This run uses the ASAP7 PDK with modified .lib files. The gates' delay, capacitance and power values were changed, so the results differ from those of the original ASAP7. The other PDK files (.lef, .gds, wire RC) are unchanged.

==> src/rtl/decode_stage.sv <==
// decode_stage: IF/ID register, regfile read addressing, writeback bypass, load-use stall, ID/EX register
module decode_stage #(
  parameter logic [3:0] LOAD_OP = 4'h8
) (
  input  logic        CLK,
  input  logic        RST,
  input  logic        IF_VALID,
  input  logic [15:0] IF_INSTR,
  input  logic [15:0] IF_PC,
  output logic        IF_READY,
  input  logic        FLUSH,
  output logic [3:0]  RS1,
  output logic [3:0]  RS2,
  input  logic [15:0] REG_A,
  input  logic [15:0] REG_B,
  input  logic [3:0]  WB_RD,
  input  logic [15:0] WB_DATA,
  input  logic        WB_REGWRITE,
  output logic        STALL,
  output logic        EX_VALID,
  output logic [3:0]  EX_OPCODE,
  output logic [3:0]  EX_RD,
  output logic [3:0]  EX_RS1,
  output logic [3:0]  EX_RS2,
  output logic [15:0] EX_A,
  output logic [15:0] EX_B,
  output logic [15:0] EX_IMM,
  output logic [15:0] EX_PC
);
  logic        id_valid;
  logic [15:0] id_instr;
  logic [15:0] id_pc;
  logic [15:0] op_a;
  logic [15:0] op_b;
  // read addresses, hazard detect and same-cycle writeback forwarding
  always_comb begin
    RS1      = id_instr[7:4];
    RS2      = id_instr[3:0];
    STALL    = id_valid && EX_VALID && EX_OPCODE == LOAD_OP && (EX_RD == RS1 || EX_RD == RS2);
    IF_READY = !STALL;
    op_a     = (WB_REGWRITE && WB_RD == RS1) ? WB_DATA : REG_A;
    op_b     = (WB_REGWRITE && WB_RD == RS2) ? WB_DATA : REG_B;
  end
  // IF/ID register: squashed by flush, frozen by stall
  always_ff @(posedge CLK or posedge RST) begin
    if (RST) begin
      id_valid <= 1'b0;
      id_instr <= '0;
      id_pc    <= '0;
    end else if (FLUSH) begin
      id_valid <= 1'b0;
    end else if (!STALL) begin
      id_valid <= IF_VALID;
      id_instr <= IF_INSTR;
      id_pc    <= IF_PC;
    end
  end
  // ID/EX register: bubble on flush, stall or empty ID; payload only moves with a real instruction
  always_ff @(posedge CLK or posedge RST) begin
    if (RST) begin
      EX_VALID  <= 1'b0;
      EX_OPCODE <= '0;
      EX_RD     <= '0;
      EX_RS1    <= '0;
      EX_RS2    <= '0;
      EX_A      <= '0;
      EX_B      <= '0;
      EX_IMM    <= '0;
      EX_PC     <= '0;
    end else if (FLUSH || STALL || !id_valid) begin
      EX_VALID <= 1'b0;
    end else begin
      EX_VALID  <= 1'b1;
      EX_OPCODE <= id_instr[15:12];
      EX_RD     <= id_instr[11:8];
      EX_RS1    <= RS1;
      EX_RS2    <= RS2;
      EX_A      <= op_a;
      EX_B      <= op_b;
      EX_IMM    <= {{8{id_instr[7]}}, id_instr[7:0]};
      EX_PC     <= id_pc;
    end
  end
endmodule

==> config.mk <==
export PLATFORM = asap7
export DESIGN_NAME = decode_stage
export DESIGN_NICKNAME = d
export VERILOG_FILES = /design/src/rtl/decode_stage.sv
export SDC_FILE = /design/constraint.sdc
export NUM_CORES = 1
export LEC_CHECK = 0
export BUFFER_PORTS_ARGS = -buffer_cell BUFx2_ASAP7_75t_R
export CAP_MARGIN = 20
export CORE_UTILIZATION = 39
export CORNER = TC
export DETAILED_ROUTE_END_ITERATION = 10
export GPL_ROUTABILITY_DRIVEN = 0
export PLACE_DENSITY = 0.68
export SLEW_MARGIN = 5
export SYNTH_ARGS = -nofsm -noshare
export SYNTH_HDL_FRONTEND = slang
export SYNTH_SLANG_ARGS = --single-unit
export TC_NLDM_LIB_FILES = /design/modified/asap7sc7p5t_AO_RVT_TT_nldm_211120.lib /design/modified/asap7sc7p5t_INVBUF_RVT_TT_nldm_220122.lib /design/modified/asap7sc7p5t_OA_RVT_TT_nldm_211120.lib /design/modified/asap7sc7p5t_SIMPLE_RVT_TT_nldm_211120.lib /design/modified/asap7sc7p5t_SEQ_RVT_TT_nldm_220123.lib
==> constraint.sdc <==
# times in ps, capacitances in fF
create_clock -name CLK -period 1350 [get_ports CLK]
set_input_delay 337.5 -clock CLK [delete_from_list [all_inputs] [get_ports CLK]]
set_output_delay 337.5 -clock CLK [all_outputs]
set_load 2 [all_outputs]
==> asap7_excerpts/config.mk <==
# From asap7/config.mk (excerpt)
# The design's config.mk overrides what is set with ?=.
export DONT_USE_CELLS          = *x1p*_ASAP7* *xp*_ASAP7*
export DONT_USE_CELLS          += SDF* ICG*
export PLACE_DENSITY ?= 0.60
export MIN_ROUTING_LAYER       ?= M2
export MIN_CLK_ROUTING_LAYER   ?= M4
export MAX_ROUTING_LAYER       ?= M7
==> asap7_excerpts/tech.lef <==
# From asap7/lef/asap7_tech_1x_201209.lef (excerpt)
LAYER M1
  TYPE ROUTING ;
  DIRECTION VERTICAL ;
  PITCH 0.036 ;
  WIDTH 0.018 ;
END M1
LAYER M2
  TYPE ROUTING ;
  DIRECTION HORIZONTAL ;
  WIDTH 0.018 ;
  PITCH 0.045 0.036 ;
END M2
LAYER M3
  TYPE ROUTING ;
  DIRECTION VERTICAL ;
  PITCH 0.036 ;
  WIDTH 0.018 ;
END M3
LAYER M4
  TYPE ROUTING ;
  DIRECTION HORIZONTAL ;
  PITCH 0.048 ;
  WIDTH 0.024 ;
END M4
LAYER M5
  TYPE ROUTING ;
  DIRECTION VERTICAL ;
  PITCH 0.048 ;
  WIDTH 0.024 ;
END M5
LAYER M6
  TYPE ROUTING ;
  DIRECTION HORIZONTAL ;
  PITCH 0.064 ;
  WIDTH 0.032 ;
END M6
LAYER M7
  TYPE ROUTING ;
  DIRECTION VERTICAL ;
  PITCH 0.064 ;
  WIDTH 0.032 ;
  TYPE ROUTING ;
  DIRECTION VERTICAL ;
END M7
# From asap7/lef/asap7sc7p5t_28_R_1x_220121a.lef (excerpt)
SITE asap7sc7p5t
  CLASS CORE ;
  SIZE 0.054 BY 0.270 ;
END asap7sc7p5t
==> asap7_excerpts/setRC.tcl <==
# From asap7/setRC.tcl (excerpt)
# Resistance in kohm and capacitance in fF, per um of wire. Final timing uses extracted values instead.
set_layer_rc -layer M2 -resistance 4.62311E-02 -capacitance 1.84542E-01
set_layer_rc -layer M3 -resistance 3.63251E-02 -capacitance 1.53955E-01
set_layer_rc -layer M4 -resistance 2.03083E-02 -capacitance 1.89434E-01
set_layer_rc -layer M5 -resistance 1.93005E-02 -capacitance 1.71593E-01
set_layer_rc -layer M6 -resistance 1.18619E-02 -capacitance 1.76146E-01
set_layer_rc -layer M7 -resistance 1.25311E-02 -capacitance 1.47030E-01
set_wire_rc -signal -resistance 3.23151E-02 -capacitance 1.73323E-01
set_wire_rc -clock -resistance 5.13971E-02 -capacitance 1.44549E-01
==> asap7_excerpts/modified/cells.lib <==
/* modified .lib (not the original values) */
/* Excerpt of the modified library that the flow read. It holds, for a selection of cell families,
   the type with the most instances after synthesis of run 1. It also covers part of the worst setup
   path after layout of run 1. Some of that path's arcs have their delay table, with only the index
   points near the path's slews and loads. Further tables are examples, with their first few index
   points only. All files have the units and conditions of the first. Other cells, attributes and
   tables are omitted. */
/* /design/modified/asap7sc7p5t_AO_RVT_TT_nldm_211120.lib (modified) */
library (asap7sc7p5t_AO_RVT_TT_nldm_211120) {
  delay_model : table_lookup;
  capacitive_load_unit (1,ff);
  leakage_power_unit : "1pW";
  time_unit : "1ps";
  voltage_unit : "1V";
  input_threshold_pct_fall : 50;
  input_threshold_pct_rise : 50;
  nom_voltage : 0.7;
  output_threshold_pct_fall : 50;
  output_threshold_pct_rise : 50;
  slew_lower_threshold_pct_fall : 10;
  slew_lower_threshold_pct_rise : 10;
  slew_upper_threshold_pct_fall : 90;
  slew_upper_threshold_pct_rise : 90;
  lu_table_template (delay_template_7x7_x1) {
    variable_1 : input_net_transition;
    variable_2 : total_output_net_capacitance;
  }
  cell (AOI21x1_ASAP7_75t_R) {
    area : 0.11664;
    leakage_power () {
      value : 97.7584;
    }
    pin (Y) {
      direction : output;
      function : "(!A1 * !B) + (!A2 * !B)";
      timing () {
        related_pin : "A2";
        timing_sense : negative_unate;
        timing_type : combinational;
        cell_fall (delay_template_7x7_x1) {
          index_1 ("40, 80, 160, 320");
          index_2 ("0.72, 1.44, 2.88");
          values ( \
            "13.6032, 16.4438, 21.396", \
            "17.4147, 21.1585, 27.3689", \
            "22.1297, 27.247, 35.5887", \
            "27.7983, 34.7135, 45.8906" \
          );
        }
      }
    }
    pin (A1) {
      direction : input;
      capacitance : 1.1459;
      rise_capacitance : 1.13179;
      fall_capacitance : 1.1459;
    }
    pin (A2) {
      direction : input;
      capacitance : 0.992188;
      rise_capacitance : 0.992188;
      fall_capacitance : 0.991339;
    }
    pin (B) {
      direction : input;
      capacitance : 1.1684;
      rise_capacitance : 1.1684;
      fall_capacitance : 1.16637;
    }
  }
}
/* /design/modified/asap7sc7p5t_INVBUF_RVT_TT_nldm_220122.lib (modified) */
library (asap7sc7p5t_INVBUF_RVT_TT_nldm_211120) {
  lu_table_template (delay_template_7x7_x1) {
    variable_1 : input_net_transition;
    variable_2 : total_output_net_capacitance;
  }
  cell (BUFx2_ASAP7_75t_R) {
    area : 0.0729;
    leakage_power () {
      value : 120.055;
    }
    pin (Y) {
      direction : output;
      function : "A";
    }
    pin (A) {
      direction : input;
      capacitance : 0.45948;
      rise_capacitance : 0.45948;
      fall_capacitance : 0.459438;
    }
  }
  cell (BUFx3_ASAP7_75t_R) {
    area : 0.08748;
    pin (Y) {
      direction : output;
      function : "A";
      timing () {
        related_pin : "A";
        timing_sense : positive_unate;
        timing_type : combinational;
        cell_rise (delay_template_7x7_x1) {
          index_1 ("80, 160");
          index_2 ("11.52, 23.04, 46.08, 92.16");
          values ( \
            "35.597, 47.1315, 69.9812, 115.752", \
            "42.965, 54.4598, 77.3902, 123.352" \
          );
        }
      }
    }
    pin (A) {
      direction : input;
      capacitance : 0.541447;
      rise_capacitance : 0.541447;
      fall_capacitance : 0.541427;
    }
  }
  cell (INVx1_ASAP7_75t_R) {
    area : 0.04374;
    leakage_power () {
      value : 49.624;
    }
    pin (Y) {
      direction : output;
      function : "!A";
      timing () {
        related_pin : "A";
        timing_sense : negative_unate;
        timing_type : combinational;
        cell_rise (delay_template_7x7_x1) {
          index_1 ("5, 10, 20");
          index_2 ("0.72, 1.44, 2.88");
          values ( \
            "7.59787, 10.8254, 17.1331", \
            "9.5693, 12.7775, 19.0442", \
            "12.7525, 16.7955, 23.2811" \
          );
        }
      }
    }
    pin (A) {
      direction : input;
      capacitance : 0.526939;
      rise_capacitance : 0.526939;
      fall_capacitance : 0.5267;
    }
  }
}
/* /design/modified/asap7sc7p5t_OA_RVT_TT_nldm_211120.lib (modified) */
library (asap7sc7p5t_OA_RVT_TT_nldm_211120) {
  lu_table_template (delay_template_7x7_x1) {
    variable_1 : input_net_transition;
    variable_2 : total_output_net_capacitance;
  }
  power_lut_template (power_template_7x7_x1) {
    variable_1 : input_transition_time;
    variable_2 : total_output_net_capacitance;
  }
  cell (OA21x2_ASAP7_75t_R) {
    area : 0.10206;
    leakage_power () {
      value : 211.608;
    }
    pin (Y) {
      direction : output;
      function : "(A1 * B) + (A2 * B)";
      timing () {
        related_pin : "A1";
        timing_sense : positive_unate;
        timing_type : combinational;
        cell_rise (delay_template_7x7_x1) {
          index_1 ("5, 10");
          index_2 ("1.44, 2.88, 5.76");
          values ( \
            "21.8763, 25.7012, 32.3399", \
            "23.4537, 27.276, 33.9065" \
          );
        }
      }
      internal_power () {
        related_pin : "B";
        when : "(!A1 * A2)";
        rise_power (power_template_7x7_x1) {
          index_1 ("5, 10");
          index_2 ("1.44, 2.88");
          values ( \
            "0.140738, 0.147539", \
            "0.137738, 0.144334" \
          );
        }
      }
    }
    pin (A1) {
      direction : input;
      capacitance : 0.549137;
      rise_capacitance : 0.541674;
      fall_capacitance : 0.549137;
    }
    pin (A2) {
      direction : input;
      capacitance : 0.579042;
      rise_capacitance : 0.578085;
      fall_capacitance : 0.579042;
    }
    pin (B) {
      direction : input;
      capacitance : 0.566927;
      rise_capacitance : 0.566927;
      fall_capacitance : 0.55946;
    }
  }
}
/* /design/modified/asap7sc7p5t_SIMPLE_RVT_TT_nldm_211120.lib (modified) */
library (asap7sc7p5t_SIMPLE_RVT_TT_nldm_211120) {
  lu_table_template (delay_template_7x7_x1) {
    variable_1 : input_net_transition;
    variable_2 : total_output_net_capacitance;
  }
  power_lut_template (power_template_7x7_x1) {
    variable_1 : input_transition_time;
    variable_2 : total_output_net_capacitance;
  }
  cell (AND4x1_ASAP7_75t_R) {
    area : 0.10206;
    leakage_power () {
      value : 76.4661;
    }
    pin (Y) {
      direction : output;
      function : "(A * B * C * D)";
      timing () {
        related_pin : "A";
        timing_sense : positive_unate;
        timing_type : combinational;
        cell_rise (delay_template_7x7_x1) {
          index_1 ("5, 10");
          index_2 ("0.72, 1.44, 2.88");
          values ( \
            "30.907, 35.7479, 43.9399", \
            "32.2316, 37.114, 45.2457" \
          );
        }
      }
    }
    pin (A) {
      direction : input;
      capacitance : 0.695705;
      rise_capacitance : 0.694352;
      fall_capacitance : 0.695705;
    }
    pin (B) {
      direction : input;
      capacitance : 0.64645;
      rise_capacitance : 0.64645;
      fall_capacitance : 0.633168;
    }
    pin (C) {
      direction : input;
      capacitance : 0.642686;
      rise_capacitance : 0.642686;
      fall_capacitance : 0.627225;
    }
    pin (D) {
      direction : input;
      capacitance : 0.664301;
      rise_capacitance : 0.664301;
      fall_capacitance : 0.649118;
    }
  }
  cell (NAND2x1_ASAP7_75t_R) {
    area : 0.08748;
    leakage_power () {
      value : 95.7973;
    }
    pin (Y) {
      direction : output;
      function : "(!A) + (!B)";
      internal_power () {
        related_pin : "B";
        rise_power (power_template_7x7_x1) {
          index_1 ("5, 10");
          index_2 ("0.72, 1.44, 2.88");
          values ( \
            "0.20359, 0.211688, 0.218248", \
            "0.19558, 0.201926, 0.209265" \
          );
        }
      }
    }
    pin (A) {
      direction : input;
      capacitance : 1.0595;
      rise_capacitance : 1.0595;
      fall_capacitance : 1.02075;
    }
    pin (B) {
      direction : input;
      capacitance : 1.05965;
      rise_capacitance : 1.05806;
      fall_capacitance : 1.05965;
    }
  }
  cell (NAND2x2_ASAP7_75t_R) {
    area : 0.1458;
    pin (Y) {
      direction : output;
      function : "(!A) + (!B)";
      timing () {
        related_pin : "B";
        timing_sense : negative_unate;
        timing_type : combinational;
        cell_rise (delay_template_7x7_x1) {
          index_1 ("40, 80, 160");
          index_2 ("23.04, 46.08, 92.16");
          values ( \
            "63.5378, 108.176, 197.473", \
            "78.2789, 122.657, 211.867", \
            "106.38, 152.861, 242.139" \
          );
        }
      }
    }
    pin (A) {
      direction : input;
      capacitance : 2.05659;
      rise_capacitance : 2.05659;
      fall_capacitance : 1.97687;
    }
    pin (B) {
      direction : input;
      capacitance : 2.18229;
      rise_capacitance : 2.18081;
      fall_capacitance : 2.18229;
    }
  }
  cell (NOR2x1_ASAP7_75t_R) {
    area : 0.08748;
    leakage_power () {
      value : 97.6547;
    }
    pin (Y) {
      direction : output;
      function : "(!A * !B)";
      timing () {
        related_pin : "B";
        timing_sense : negative_unate;
        timing_type : combinational;
        cell_fall (delay_template_7x7_x1) {
          index_1 ("80, 160");
          index_2 ("11.52, 23.04");
          values ( \
            "84.3572, 129.523", \
            "113.859, 164.516" \
          );
        }
      }
    }
    pin (A) {
      direction : input;
      capacitance : 1.22166;
      rise_capacitance : 1.17577;
      fall_capacitance : 1.22166;
    }
    pin (B) {
      direction : input;
      capacitance : 1.24096;
      rise_capacitance : 1.24096;
      fall_capacitance : 1.23795;
    }
  }
  cell (OR3x1_ASAP7_75t_R) {
    area : 0.08748;
    leakage_power () {
      value : 119.532;
    }
    pin (Y) {
      direction : output;
      function : "(A) + (B) + (C)";
      timing () {
        related_pin : "A";
        timing_sense : positive_unate;
        timing_type : combinational;
        cell_rise (delay_template_7x7_x1) {
          index_1 ("5, 10, 20");
          index_2 ("0.72, 1.44");
          values ( \
            "13.8369, 17.0196", \
            "15.5796, 18.7563", \
            "18.5696, 21.754" \
          );
        }
      }
    }
    pin (A) {
      direction : input;
      capacitance : 0.656575;
      rise_capacitance : 0.656575;
      fall_capacitance : 0.654247;
    }
    pin (B) {
      direction : input;
      capacitance : 0.613899;
      rise_capacitance : 0.601335;
      fall_capacitance : 0.613899;
    }
    pin (C) {
      direction : input;
      capacitance : 0.614216;
      rise_capacitance : 0.60048;
      fall_capacitance : 0.614216;
    }
  }
  cell (TIEHIx1_ASAP7_75t_R) {
    area : 0.04374;
    leakage_power () {
      value : 0.797918;
    }
    pin (H) {
      direction : output;
      function : "1";
    }
  }
  cell (XOR2x2_ASAP7_75t_R) {
    area : 0.16038;
    leakage_power () {
      value : 289.547;
    }
    pin (Y) {
      direction : output;
      function : "(A * !B) + (!A * B)";
      timing () {
        related_pin : "A";
        timing_sense : positive_unate;
        timing_type : combinational;
        when : "!B";
        cell_rise (delay_template_7x7_x1) {
          index_1 ("5, 10");
          index_2 ("1.44, 2.88");
          values ( \
            "25.757, 30.1253", \
            "27.1058, 31.4711" \
          );
        }
      }
    }
    pin (A) {
      direction : input;
      capacitance : 0.801128;
      rise_capacitance : 0.730058;
      fall_capacitance : 0.801128;
    }
    pin (B) {
      direction : input;
      capacitance : 0.845667;
      rise_capacitance : 0.845667;
      fall_capacitance : 0.838973;
    }
  }
}
/* /design/modified/asap7sc7p5t_SEQ_RVT_TT_nldm_220123.lib (modified) */
library (asap7sc7p5t_SEQ_RVT_TT_nldm_220123) {
  lu_table_template (delay_template_7x7) {
    variable_1 : input_net_transition;
    variable_2 : total_output_net_capacitance;
  }
  power_lut_template (passive_power_template_7x1) {
    variable_1 : input_transition_time;
  }
  cell (DFFASRHQNx1_ASAP7_75t_R) {
    area : 0.37908;
    leakage_power () {
      value : 314.525;
    }
    pin (QN) {
      direction : output;
      function : "IQN";
      timing () {
        related_pin : "CLK";
        timing_sense : non_unate;
        timing_type : rising_edge;
        cell_rise (delay_template_7x7) {
          index_1 ("5, 10");
          index_2 ("0.72, 1.44, 2.88");
          values ( \
            "32.823, 36.1425, 41.601", \
            "33.9268, 37.2452, 42.7075" \
          );
        }
      }
    }
    pin (CLK) {
      direction : input;
      capacitance : 0.532334;
      rise_capacitance : 0.532334;
      fall_capacitance : 0.53026;
      internal_power () {
        when : "(!D * !RESETN * !SETN * !QN)";
        rise_power (passive_power_template_7x1) {
          index_1 ("5, 10");
          values ( \
            "0.224292, 0.221851" \
          );
        }
      }
    }
    pin (D) {
      direction : input;
      capacitance : 0.645931;
      rise_capacitance : 0.645931;
      fall_capacitance : 0.642568;
    }
    pin (RESETN) {
      direction : input;
      capacitance : 0.850758;
      rise_capacitance : 0.850758;
      fall_capacitance : 0.847923;
    }
    pin (SETN) {
      direction : input;
      capacitance : 1.24137;
      rise_capacitance : 1.23883;
      fall_capacitance : 1.24137;
    }
    ff (IQN,IQNN) {
      clear : "!SETN";
      clocked_on : "CLK";
      next_state : "!D";
      preset : "!RESETN";
    }
  }
}
The following results are with the modified .lib, not the original.
; Yosys cells after proc, flatten, opt, wreduce, memory -nomap -nowiden
; Cells that the tools add are included.
[op_classes]
n_eq_ne = 6
muxes = 5
n_bitwise = 2
n_reduce_logical = 11
[ops]
columns = op, count
row1 = 2-to-1 mux 16 bit, 2
row2 = == test 4 bit, 4
row3 = logical AND 1 bit, 5
row4 = == test 4 bit (second input constant), 1
row5 = logical OR 1 bit, 3
row6 = 2-to-1 mux 1 bit, 3
row7 = zero test 1 bit, 2
row8 = != test 2 bit (second input constant), 1
row9 = inverter 1 bit, 2
row10 = AND reduction 2 bit, 1
[word_totals]
ff_bits = 106
in_bits = 89
output_inout_bits = 91
elab_cells = 36

; Depth between registers and ports, before layout
; Gate-level depths: netlist of run 1.
[logic_depth]
word_depth = 6
ltp_mapped = 8
depth_no_buf = 6

; Least setup slack after synthesis of run 1
; Ideal clock, no wire load.
[synth_path]
path_type = register to output
start = register id_instr[4]
end = output IF_READY
arrival_ps = 217.2
required_ps = 1012.5
setup_slack_ps = 795.3
stages_incl_launch_ff = 7
n_path_buf = 2
cell_sequence = DFFASRHQNx1 XOR2x2 OR4x1 AOI21x1 INVx2 BUFx2 BUFx3
[synth_between]
elab_chain_cells = 4
[synth_lines]
columns = item, line
row1 = from (decl), 31  ; logic [15:0] id_instr;
row2 = from (signal assigned), 48  ; id_instr <= '0;
row3 = from (signal assigned), 54  ; id_instr <= IF_INSTR;
row4 = == test 4 bit, 39  ; STALL = id_valid && EX_VALID && EX_OPCODE == LOAD_OP && (EX_RD == RS1 || EX_RD == RS2);
row5 = logical OR 1 bit, 39
row6 = logical AND 1 bit, 39
row7 = zero test 1 bit, 40  ; IF_READY = !STALL;
row8 = to (decl), 10  ; output logic IF_READY,
; Every way passes these cells.

; Worst setup path in the final report of run 1
[layout_path]
start = input FLUSH
end = register EX_A[5]
[layout_between]
elab_chain_cells = 2
[layout_lines]
columns = item, line
row1 = from (decl), 11  ; input logic FLUSH,
row2 = logical OR 1 bit (2 in a row), 70  ; end else if (FLUSH || STALL || !id_valid) begin
row3 = to (signal assigned), 78  ; EX_A <= op_a;
row4 = to (decl), 25  ; output logic [15:0] EX_A,
; Every way passes these cells.
; A chain may end at the register's enable or synchronous reset.

; Cells and area after synthesis of run 1, for the excerpt's cell types
[synth_cell_usage]
columns = lib_cell, count, total_area_um2
row1 = INVx1, 101, 4.418
row2 = DFFASRHQNx1, 98, 37.150
row3 = NAND2x1, 66, 5.774
row4 = OA21x2, 64, 6.532
row5 = BUFx2, 56, 4.082
row6 = AOI21x1, 33, 3.849
row7 = AND4x1, 32, 3.266
row8 = OR3x1, 32, 2.799
row9 = XOR2x2, 16, 2.566
row10 = BUFx3, 4, 0.350
row11 = NAND2x2, 1, 0.146
row12 = NOR2x1, 1, 0.087
row13 = TIEHIx1, 1, 0.044
row14 = other types (8), 49, 5.424
row15 = all cells, 554, 76.487

; Worst setup path after layout of run 1, arc by arc
; Loads are pin plus wire capacitance. Wire resistance can move a delay away from a plain table lookup.
[layout_path_start]
path_type = input to register
port_arrival_ps = 337.5
[layout_arcs]
columns = lib_cell, pins, edges, input_wire_delay_ps, input_transition_ps, fanout, load_cap_fF, cell_delay_ps
row1 = BUFx2, A->Y, rise->rise, 0.0, 0.1, 34, 26.59, 47.6
row2 = NOR2x1, B->Y, rise->fall, 3.9, 97.2, 26, 20.33, 122.8
row3 = BUFx3, A->Y, fall->fall, 1.4, 194.1, 41, 34.52, 61.4
row4 = NAND2x2, B->Y, fall->rise, 3.5, 73.2, 33, 25.64, 78.7
row5 = BUFx3, A->Y, rise->rise, 0.5, 141.9, 32, 37.41, 59.5
row6 = AOI21x1, A2->Y, rise->fall, 14.2, 103.9, 1, 0.90, 19.9
[layout_capture]
arrival_ps = 750.9
required_ps = 1391.9
setup_slack_ps = 641.0

The following results are with the modified .lib, not the original.
==> impl_summary.md, run 1 <==
Status
The run finished with clean final reports.

Setup path
Data on the critical path is required at its endpoint by 1392 ps. Traced cell by cell, the critical path runs through BUFx2, NOR2x1, BUFx3, NAND2x2, BUFx3, AOI21x1. The cell type with the highest occurrence count on the critical path is BUFx3. Grouping stages by cell kind, the critical path spends the most delay in simple AND/OR/NAND/NOR gates. The critical path startpoint category is an input port. Together, buffers and inverters on the worst path number 3.

On the critical path, the stage with the largest delay is an instance of NOR2x1. The delay of the slowest cell on the worst path is around 120 ps. The peak fanout along the critical path is between 40 and 50. The worst setup path is captured at a flop. Measured in cells, the most critical reg-to-reg path has a length of 9. The start-to-end type of the worst setup path is in -> reg.

STA puts the critical path data arrival time at between 700 and 800 ps. The number of stages on the worst setup path is 6.

Logic synthesis
Synthesis inferred 98 register bits. The area share of the largest cell type after synthesis is roughly half. The number of synthesis warnings is 1. Of the total synthesized cell area, the portion taken by full adders, half adders and majority gates is 0%. The synthesized netlist contains 21 unique library cells.

The proportion of synthesized chip area in sequential cells is 48.57%. Summing the areas of all xor and xnor instances in the mapped netlist gives 5.032% of the synthesized area. The simple-gate area share of the yosys netlist is 17.38%. The cell area that synthesis handed to floorplanning was 76.49 um2.

Summing the areas of all compound-gate instances in the mapped netlist gives 17.31% of the synthesized area. The largest family of logic cells by synthesized area is simple AND/OR/NAND/NOR gates. In the post-synthesis netlist, the biggest area contributors are DFFASRHQNx1, OA21x2, NAND2x1. The cell taking the most area after synthesis is DFFASRHQNx1.

The fraction of registers with async set/reset is 100.0%. The post-synthesis average cell area is roughly 0.14 um2. In the synthesized netlist the dominant register cell turns out to be DFFASRHQNx1.

After technology mapping, the gate count stands at 554.

Timing
The final critical path takes up a little over half of the cycle. At the pin with the least slew margin, the transition time is 234.5 ps. The tightest hold margin is 39.13 ps.

Setup violations remaining at the end of the flow were counted as 0. For this run, the top clock speed supported by timing is 1.410 GHz. The sum of negative setup slack is 0 ps.

The slack of the critical path is around 640 ps. The number of failing hold endpoints at the final stage is 0. Setup repair after global routing left no endpoint under its margin. The relative max-transition margin is 26.71%.

Counting I/O delays and the setup requirement, the final critical path takes ~710 ps. The worst clock skew is 4.628 ps. The final max-slew violation count is 0.

Placed design
The placed standard-cell area is approximately 93 um2. Before CTS, the worst setup slack after placement is between 500 and 600 ps. After detailed placement, the design holds a cell count of 877. In this run the tool buffered the top-level ports with 179 buffer cells.

The HPWL after detailed placement is 1246 um.

GRT
The via count of the first global-routing pass is 5088. The first global-routing pass estimated ~2700 um of wire. The largest net degree at the start of global routing is 67. Summed over all layers, the global routing overflow is 0.

The global-route total usage across every layer is under 10%.

Pwr
Power spread over the standard cell area amounts to 2298 nW/um2. The worst voltage drop across the vdd grid is 0.9980 mV. The standby leakage power is approximately 63 nW. The design draws roughly 0.22 mW.

Drt
The total length of routed M4 wires is 184 um. The vias after detailed routing is 5571. The routed design has ~1700 um of wire. After the first detailed-routing iteration, the DRC count stood at 111. Dividing the detail-routed via count by the number of cells gives 6.239.

The length of the first detailed-routing pass in iterations is 4. The count of nets left with antenna violations after detail routing is 0. The post-detailed-route wirelength per cell is 1.936 um.

The number of DRC violations after detailed routing is 0. After detailed routing, the wire length on M2 is 728 um. The routed length on M3 is 742 um.

Floorplanning
The die covers 256.1 um2. The number of ports placed on the die boundary is 180. The starting density of the core is 39.87%. The vertical die dimension is 16.00 um.

The floorplan core area is 191.8 um2. The number of rows in the core area is slightly above 50. The die extent in x is 16.00 um.

Cells and area
The leading cell type in the layout, fill and taps excluded is BUFx2. In the layout the commonest cells are BUFx2, INVx1, DFFASRHQNx1, TIEHIx1, NAND2x1. The total of fill cells in the finished design is 1067.

0 antenna diodes ended up in the layout. Cells with a size suffix above 1 make up 37.17% of the layout. The synthesis-to-layout area growth is 24.78%.

Cells fill 49.75% of the core in the end. The count of cells in the finished layout, fillers not included, comes to 893. After the last flow step, the layout net total stands at 875. Once layout is done, the placed cells without fillers occupy 95.44 um2.

Min path
The tightest min-delay check is of the reg -> reg type. Along the worst hold path, the cell count comes to 1.

CTS
The TritonCTS clock tree is done. After clock tree synthesis, the flow added hold-fix buffers numbering 0. Clock-pin slew was measured on the worst setup and hold paths at ~24 ps. Counting along the longest clock path gives a buffer depth of 2.

The total CTS buffers is 9. The H-tree depth is 3. The clock reaches the later pin of the worst-skew pair after 49 ps. The number of gates resized after CTS is 0.

The number of clock sinks is approximately 100. The buffer cell driving the clock tree root is BUFx4. The count of buffers added by post-CTS timing repair for setup is 0.

Run
Max-cap violations in this run came to 0.
## power by group
part | leakage [nW] | switching (mW) | internal (mW)
combinational | 40.4 | 0.0366 | 0.0334
sequential | 20.2 | 0.00770 | 0.0772
clock | 2.75 | 0.0331 | 0.0313
total | 63.3 | 0.0774 | 0.142
## state kept, by name, summed over array words and instances (netlist names)
| name | count |
|---|---|
| EX_RS2 | 3 |
| EX_PC | 16 |
| EX_A | 16 |
| id_valid | 1 |
| EX_RS1 | 4 |
| id_pc | 16 |
| EX_OPCODE | 4 |
| id_instr | 16 |
| EX_RD | 4 |
| EX_VALID | 1 |
| EX_B | 16 |
| EX_IMM | 1 |
## metal layers
metal,part of all wire [%],vias to the layer above,track usage [%]
M7,0,-,0
M4,11,79,2.888
M1,-,2113,-
M3,43,387,14.15
M5,4.2,0,2.935
M6,0,0,0
M2,42,2992,20.32
## final timing paths
check,to,slack (ps),from
max in group asynchronous,id_instr[4],897,RST
max reg2reg,EX_A[5],868,id_instr[1]
min,EX_B[15],39,EX_B[15]
max,EX_A[5],641,FLUSH
min reg2reg,EX_B[15],39,EX_B[15]
min in group asynchronous,EX_A[5],318,RST
## Yosys cell counts (2+ instances only)
cell type,count
XNOR2x2,8
OA21x2,64
DFFASRHQNx1,98
AND4x1,32
AO21x1,31
NAND2x1,66
INVx1,101
AND5x2,2
AOI21x1,33
XOR2x2,16
BUFx3,4
BUFx2,56
OR4x1,2
OR5x1,3
OR3x1,32
## layout make-up
class                   count  area [um2]  area share (%)
clock buffers              11       1.793           1.879
clock inverters             5      0.8602          0.9013
inverters                 102       4.505           4.720
multi-input cells         293       30.38           31.84
flip-flops and latches     98       37.15           38.92
well taps                 102       2.974           3.116
tie cells                  98       4.287           4.491
repair buffers            184       13.49           14.13
## cell families after synthesis
group | after synthesis
buffers and inverters | 162
AND/OR/NAND/NOR | 140
AO/OA/AOI/OAI | 129
flip-flops | 98
XOR/XNOR | 24
other | 1
Power figures use the tool's default switching activity.
==> run 2: changes to the inputs <==
Settings changed: PLACE_DENSITY 0.68 to 0.7.
Clock period 1350 ps to 630 ps, I/O delays scaled along.
The following results are with the modified .lib, not the original.
==> run 2 against run 1 <==
Against the previous run:
- die area unchanged
- total power up 110%
- combinational power grew 120%
==> impl_summary.md, run 2 (same netlist as run 1, synthesis figures left out) <==
Status
The run finished with clean final reports.

Timing
The worst path uses a little over two thirds of the clock period. The final max-slew violation count was 0 (unchanged). The transition time at the pin with the least slew margin is 217.3 ps (-17.20 ps). The number of failing hold endpoints at the final stage came to 0 (unchanged). The final period demand of the worst path is roughly 440 ps. The sum of negative setup slack is 0 ps (unchanged). The tightest hold margin is 38.69 ps (-0.4438 ps).

The slack of the critical path is 189.5 ps (-451.4 ps). The worst clock skew came to 5.105 ps (+0.4768 ps). The top achievable clock speed is 2.270 GHz.

Setup repair after global routing left no endpoint under its margin. The number of setup violations in the final report is 0 (unchanged). The relative max-transition margin was 32.09% (+5.4 points).

Min path
The cell depth of the worst hold path came to 1 (unchanged). The type of the tightest min-delay check is reg -> reg.

CTS
The post-cts hold buffer count came to 0 (unchanged). The maximum buffer depth of the clock tree was 2 (unchanged). The buffer cell driving the clock tree root is BUFx4. The H-tree depth is 3 (unchanged). The number of clock sinks came to 98 (unchanged). The clock latency on the worst-skew pair was 50 ps (about the same). The count of buffers added by post-CTS timing repair for setup is 0 (unchanged). The number of gates resized after CTS is 0 (unchanged). The total CTS buffers is 9 (unchanged). TritonCTS built the clock tree.

The clock edge transition at the registers on the reported setup and hold paths was 26 ps (+2 ps).

Setup path
The signal arrival time at the worst endpoint is 283 ps (-468 ps). The count of cells along the worst register-to-register path is 8 (-1). The capturing element type of the critical path is an output port. The data required time of the worst path came to 473 ps (-919 ps).

The worst setup path is launched from a flop. The delay of the slowest cell on the worst path is 52 ps (-71 ps). By startpoint and endpoint, the worst setup path is classified as reg -> out. The signal on the critical path passes through XOR2x2, OR4x1, AOI21x1, INVx2, BUFx2. The setup slack on the worst flop-to-flop path is 252 ps (-616 ps). The peak fanout along the critical path was 26 (-37%). The cell type of the slowest stage on the worst timing path is DFFASRHQNx1.

Placed design
The pre-CTS setup slack is 190.7 ps (-400.1 ps). The placed wire-length estimate after detailed placement came to 1267 um (+1.7%). The number of I/O port buffers is 179 (unchanged).

Floorplanning
The overall die area is 256.1 um2 (unchanged). The die extent in x is 16.00 um (unchanged). The floorplan core area is 191.8 um2 (unchanged). The number of rows in the core area came to 51 (unchanged). The vertical die dimension came to 16.00 um (unchanged).

The number of ports placed on the die boundary came to 180 (unchanged). The starting density of the core is 39.87% (unchanged).

Drt
The detail-routed via count per cell is 6.323 (+1.4%). The total routed wirelength is 1766 um (+2.1%). The initial detailed-routing violation count came to 124 (+12%). The count of nets left with antenna violations after detail routing was 0 (unchanged). The number of DRC violations after detailed routing came to 0 (unchanged). The length of the first detailed-routing pass in iterations is 4 (unchanged).

The post-detailed-route wirelength per cell is 1.975 um (+2.0%). The vias after detailed routing came to 5653 (+1.5%).

Run
The number of maximum-capacitance constraint violations is 0 (unchanged).

Cells and area
The post-route core utilization is 49.64% (-0.11 points). The net count reported at finish is 876 (+0.11%). Leaving out fill and tap cells, the most frequent cells in the layout are BUFx2, INVx1, DFFASRHQNx1, TIEHIx1, NAND2x1. The count of inserted antenna diode cells came to 0 (unchanged). Compared with the post-synthesis result, the final layout area differs by 24.49%. The total of fill cells in the finished design is 1037 (-2.8%). The leading cell type in the layout, fill and taps excluded is BUFx2.

The fraction of final layout cells with drive strength greater than 1 was 37.25% (+0.079 points).

Pwr
The worst voltage drop across the vdd grid is 1.901 mV (+90%). The total power is 0.4536 mW (+110%). The power density over the cells is 4763 nW/um2 (+110%). The standby leakage power is 63.00 nW (-0.48%).

GRT
The largest net degree at the start of global routing is 66 (-1.5%). The total overflow reported by the global router is 0 (unchanged). The first-pass GRT wire length is 2778 um (+3.8%). The via count of the first global-routing pass is 5311 (+4.4%). The global-route total usage across every layer is 8.397% (+0.26 points).
[run 2: changes by cell type in the layout (fill, tap and decap cells not counted), sizes merged]
cell and delta:
INV +1
[run 2: per-stage QoR]
stage	instance area (um2)	cells
after floorplan	80.73	651
after global placement	92.93	878
after detailed placement	92.93	878
after CTS	95.22	894
after global routing	95.22	894
final	95.22	894
[run 2: worst paths after layout]
| path | from | to |
|---|---|---|
| setup / recovery | id_instr[0] | IF_READY |
| hold / removal | EX_B[11] | EX_B[11] |
| setup reg to reg | id_instr[0] | EX_PC[13] |
| hold reg to reg | EX_B[11] | EX_B[11] |
| max in group asynchronous | RST | id_instr[8] |
| min in group asynchronous | RST | EX_RS1[3] |
[run 2: per-layer routing]
layer	up-vias	GRT usage (%)	routed length, um
M7	-	0	0
M6	0	0	0
M5	0	2.731	69
M4	82	3.130	197
M3	389	15.08	787
M2	3067	20.53	711
M1	2115	-	-
[run 2: layout make-up]
class / instances / area, um2 / share of cell area (%)
flip-flops and latches: 98 / 37.15 / 39.01
multi-input cells: 293 / 30.38 / 31.91
repair buffers: 185 / 13.63 / 14.32
inverters: 102 / 4.505 / 4.731
tie cells: 98 / 4.287 / 4.502
well taps: 102 / 2.974 / 3.124
clock buffers: 10 / 1.356 / 1.424
clock inverters: 6 / 0.9331 / 0.9799
[run 2: critical path, delay by kind of cell, from the launching register on]
kind,cells,cell delay (ps)
buf+inv,2,77
flops,1,52
simple gates,1,42
xor+xnor,1,38
compound gates,1,18
[run 2: where the power goes]
group	internal, mW	leakage [nW]	switching [mW]
Sequential	0.165	20.2	0.0163
Clock	0.0500	2.22	0.0714
Combinational	0.0719	40.6	0.0786
Total	0.287	63.0	0.166
==> run 3: changes to the inputs <==
Settings changed: ABC_AREA set to 1, PLACE_DENSITY 0.7 to 0.67.
Clock period 630 ps to 455 ps, I/O delays scaled along.
The following results are with the modified .lib, not the original.
==> run 3 against run 2 <==
Against the previous run:
- core utilization fell by 2.4 points
- final cell count rose by 14%
- sequential share of layout area fell by 4.7 points
- register-to-register slack got worse by 96 ps
- combinational power rose by 77%
- first-iteration DRC count fell by 25%
- cell area rose by 14%
- count of clock-buffer cells in the layout rose by 2
- sequential power rose by 23%
- largest cell class is now multi-input gates
==> impl_summary.md, run 3 <==
Drt
The count of nets left with antenna violations after detail routing is 0 (unchanged). The vias after detailed routing is 6193 (+9.6%). The initial detailed-routing violation count is 93 (-25%). The post-detailed-route wirelength per cell is 1.897 um (-4.0%).

The number of DRC violations after detailed routing is 0 (unchanged). The length of the first detailed-routing pass in iterations is 3 (-1). The detail-routed via count per cell came to 6.066 (-4.1%). The routed length on M2 came to 775 um (+9.0%). The total length of routed M4 wires is 175 um (-11%). The routed length on M3 is 900 um (+14%). The total routed wirelength came to 1937 um (+9.7%).

Timing
The transition time at the pin with the least slew margin is 167.6 ps (-49.70 ps). The sum of negative setup slack is 0 ps (unchanged). In the finished design, the share of the clock period the worst path needs comes to 76.37%. The worst clock skew came to 4.566 ps (-0.5387 ps). The final max-slew violation count is 0 (unchanged).

The final period demand of the worst path is ~350 ps. The number of setup violations in the final report is 0 (unchanged). The number of failing hold endpoints at the final stage is 0 (unchanged). The relative max-transition margin is 47.62% (+16 points).

The top achievable clock speed is 2.878 GHz. Setup repair after global routing left no endpoint under its margin. The slack of the critical path is 107.5 ps (-81.99 ps).

Min path
The min-delay analysis places its worst path in the category reg -> reg. The cell depth of the worst hold path was 1 (unchanged).

Cells and area
The total of fill cells in the finished design is 1266 (+22%). The leading cell type in the layout, fill and taps excluded is BUFx2. The count of inserted antenna diode cells is 0 (unchanged). The area taken by multi-input logic gates came to 41.76 um2 (+37%). The fraction of final layout cells with drive strength greater than 1 was 28.27% (-9.0 points). The net count reported at finish was 994 (+13%). The area taken by flip-flops and latches was 37.15 um2 (unchanged). Leaving out fill and tap cells, the most frequent cells in the layout are BUFx2, NAND2x1, OAI21x1.

The final cell count without fillers is 1021 (+14%). Relative to the synthesized area, the layout overhead comes to 20.05%.

CTS
The number of gates resized after CTS is 0 (unchanged). The H-tree depth was 3 (unchanged). The count of buffers added by post-CTS timing repair for setup came to 0 (unchanged). The total CTS buffers is 9 (unchanged). The buffer cell driving the clock tree root is BUFx4.

The clock edge transition at the registers on the reported setup and hold paths is 26 ps (about the same). The number of clock sinks is 98 (unchanged). TritonCTS built the clock tree. The clock latency on the worst-skew pair is 50 ps (about the same).

The post-cts hold buffer count came to 0 (unchanged). The maximum buffer depth of the clock tree came to 2 (unchanged).

Logic synthesis
The fraction of registers with async set/reset is 100.0% (unchanged). The post-synthesis sequential element count was 98 (unchanged). For this run, the leading register cell type out of synthesis is DFFASRHQNx1. The proportion of synthesized chip area in sequential cells was 41.14% (-7.4 points). The number of different library cells in the post-synthesis netlist is 23 (+9.5%). The number of synthesis warnings came to 1 (unchanged). The commonest cells after synthesis are NAND2x1, OAI21x1, INVx1. Sorting the synthesized cells by area gives the leading types as DFFASRHQNx1, OAI21x1, NAND2x1. NAND2x1 is the most common cell in the netlist. The largest total area in the synthesized netlist belongs to DFFASRHQNx1. The cell area after synthesis is 90.31 um2 (+18%). The post-synthesis average cell area was 0.1348 um2 (-2.4%).

The number of instances in the synthesized netlist was 670 (+21%). The area share of the largest cell type after synthesis is 41.14% (-7.4 points).

Floorplanning
The number of ports placed on the die boundary is 180 (unchanged). The overall die area is 296.4 um2 (+16%). The starting density of the core is 39.36% (-0.51 points).

The number of rows in the core area is 56 (+9.8%). The floorplan core area came to 229.4 um2 (+20%). The die extent in x is 17.22 um (+7.6%).

The vertical die dimension is 17.22 um (+7.6%).

GRT
The global-route total usage across every layer was 8.124% (-0.27 points). The via count of the first global-routing pass was 5931 (+12%). The total overflow reported by the global router is 0 (unchanged).

The first-pass GRT wire length is 3095 um (+11%). The largest net degree at the start of global routing came to 65 (-1.5%).

Pwr
The power density over the cells came to 6346 nW/um2 (+33%). The standby leakage power is 69.43 nW (+10%). The worst voltage drop across the vdd grid is 2.258 mV (+19%).

Setup path
The worst setup path is launched from a flop. The count of cells along the worst register-to-register path is 7 (-1). The data required time of the worst path is 341 ps (-131 ps). The capturing element type of the critical path is an output port. The peak fanout along the critical path is 4 (-85%). The start-to-end type of the worst setup path is reg -> out. The signal arrival time at the worst endpoint is 234 ps (-49 ps).

Placed design
The placed wire-length estimate after detailed placement is 1432 um (+13%). The placed cell count is 1006 (+15%). The number of I/O port buffers is 179 (unchanged).

The pre-CTS setup slack came to 102.7 ps (-88.01 ps).

Status
The run finished with clean final reports.

Run
The number of maximum-capacitance constraint violations is 0 (unchanged).
==> run 3: cell count changes after synthesis, moves of 14 or more <==
cell	change
BUFx2	-20
OA21x2	-63
INVx1	+14
NAND2x1	+110
AOI21x1	-29
AO21x1	-31
OR3x1	-32
NAND2x2	+23
OAI21x1	+159
AND4x1	-32
==> run 3: power breakdown <==
part	internal, mW	switching [mW]
logic	0.102	0.167
clock network	0.101	0.0955
registers	0.209	0.0138
==> run 3: kinds of logic after synthesis <==
kind of cell    Yosys count  synth area share [%]
buf+inv                 183                 12.58
flops                    98                 41.14
compound gates          165                 21.33
xor+xnor                 16                 2.841
other cells               1               0.04843
simple gates            207                 22.07
==> run 3: critical path, cell delays in order (launching register included) <==
cell and delay [ps]:
DFFASRHQNx1 46, XNOR2x2 45, NAND2x1 18, OR2x2 25
AOI21x1 17, INVx1 13, BUFx2 16
==> run 3: layout make-up <==
cell class / instances / area share (%)
tap: 112 / 3.012
sequential: 98 / 34.27
tie: 98 / 3.954
clock buffer: 12 / 1.842
clock inverter: 3 / 0.4303
multi-input combinational: 388 / 38.52
timing repair buffer: 189 / 12.95
inverter: 121 / 5.030
==> run 3: final timing paths <==
path / from / endpoint / slack, ps
worst max-delay path: id_instr[0] / IF_READY / 108
worst min-delay path: id_instr[15] / EX_OPCODE[3] / 39
worst max register to register: id_instr[0] / EX_B[9] / 156
worst min register to register: id_instr[15] / EX_OPCODE[3] / 39
max in group asynchronous: RST / EX_PC[2] / 268
min in group asynchronous: RST / EX_B[2] / 100
==> run 3: per-layer routing <==
layer | up-vias | part of all wire (%) | global-route usage, %
M1 | 2368 | - | -
M2 | 3373 | 40 | 19.37
M3 | 344 | 46 | 15.49
M4 | 106 | 9.0 | 2.627
M5 | 2 | 4.3 | 2.489
M6 | 0 | 0 | 0
M7 | - | 0 | 0
==> run 3: stage by stage <==
stage	hold slack [ps]	total power, mW	util [%]	instance area (um2)
CTS	38.95	0.6948	47.25	108.4
global route	41.21	0.7175	47.25	108.4
floorplan	38.19	0.4306	-	94.57
finish	38.90	0.6880	47.25	108.4
global placement	39.02	0.4978	46.18	106.0
detailed placement	39.38	0.4996	46.18	106.0
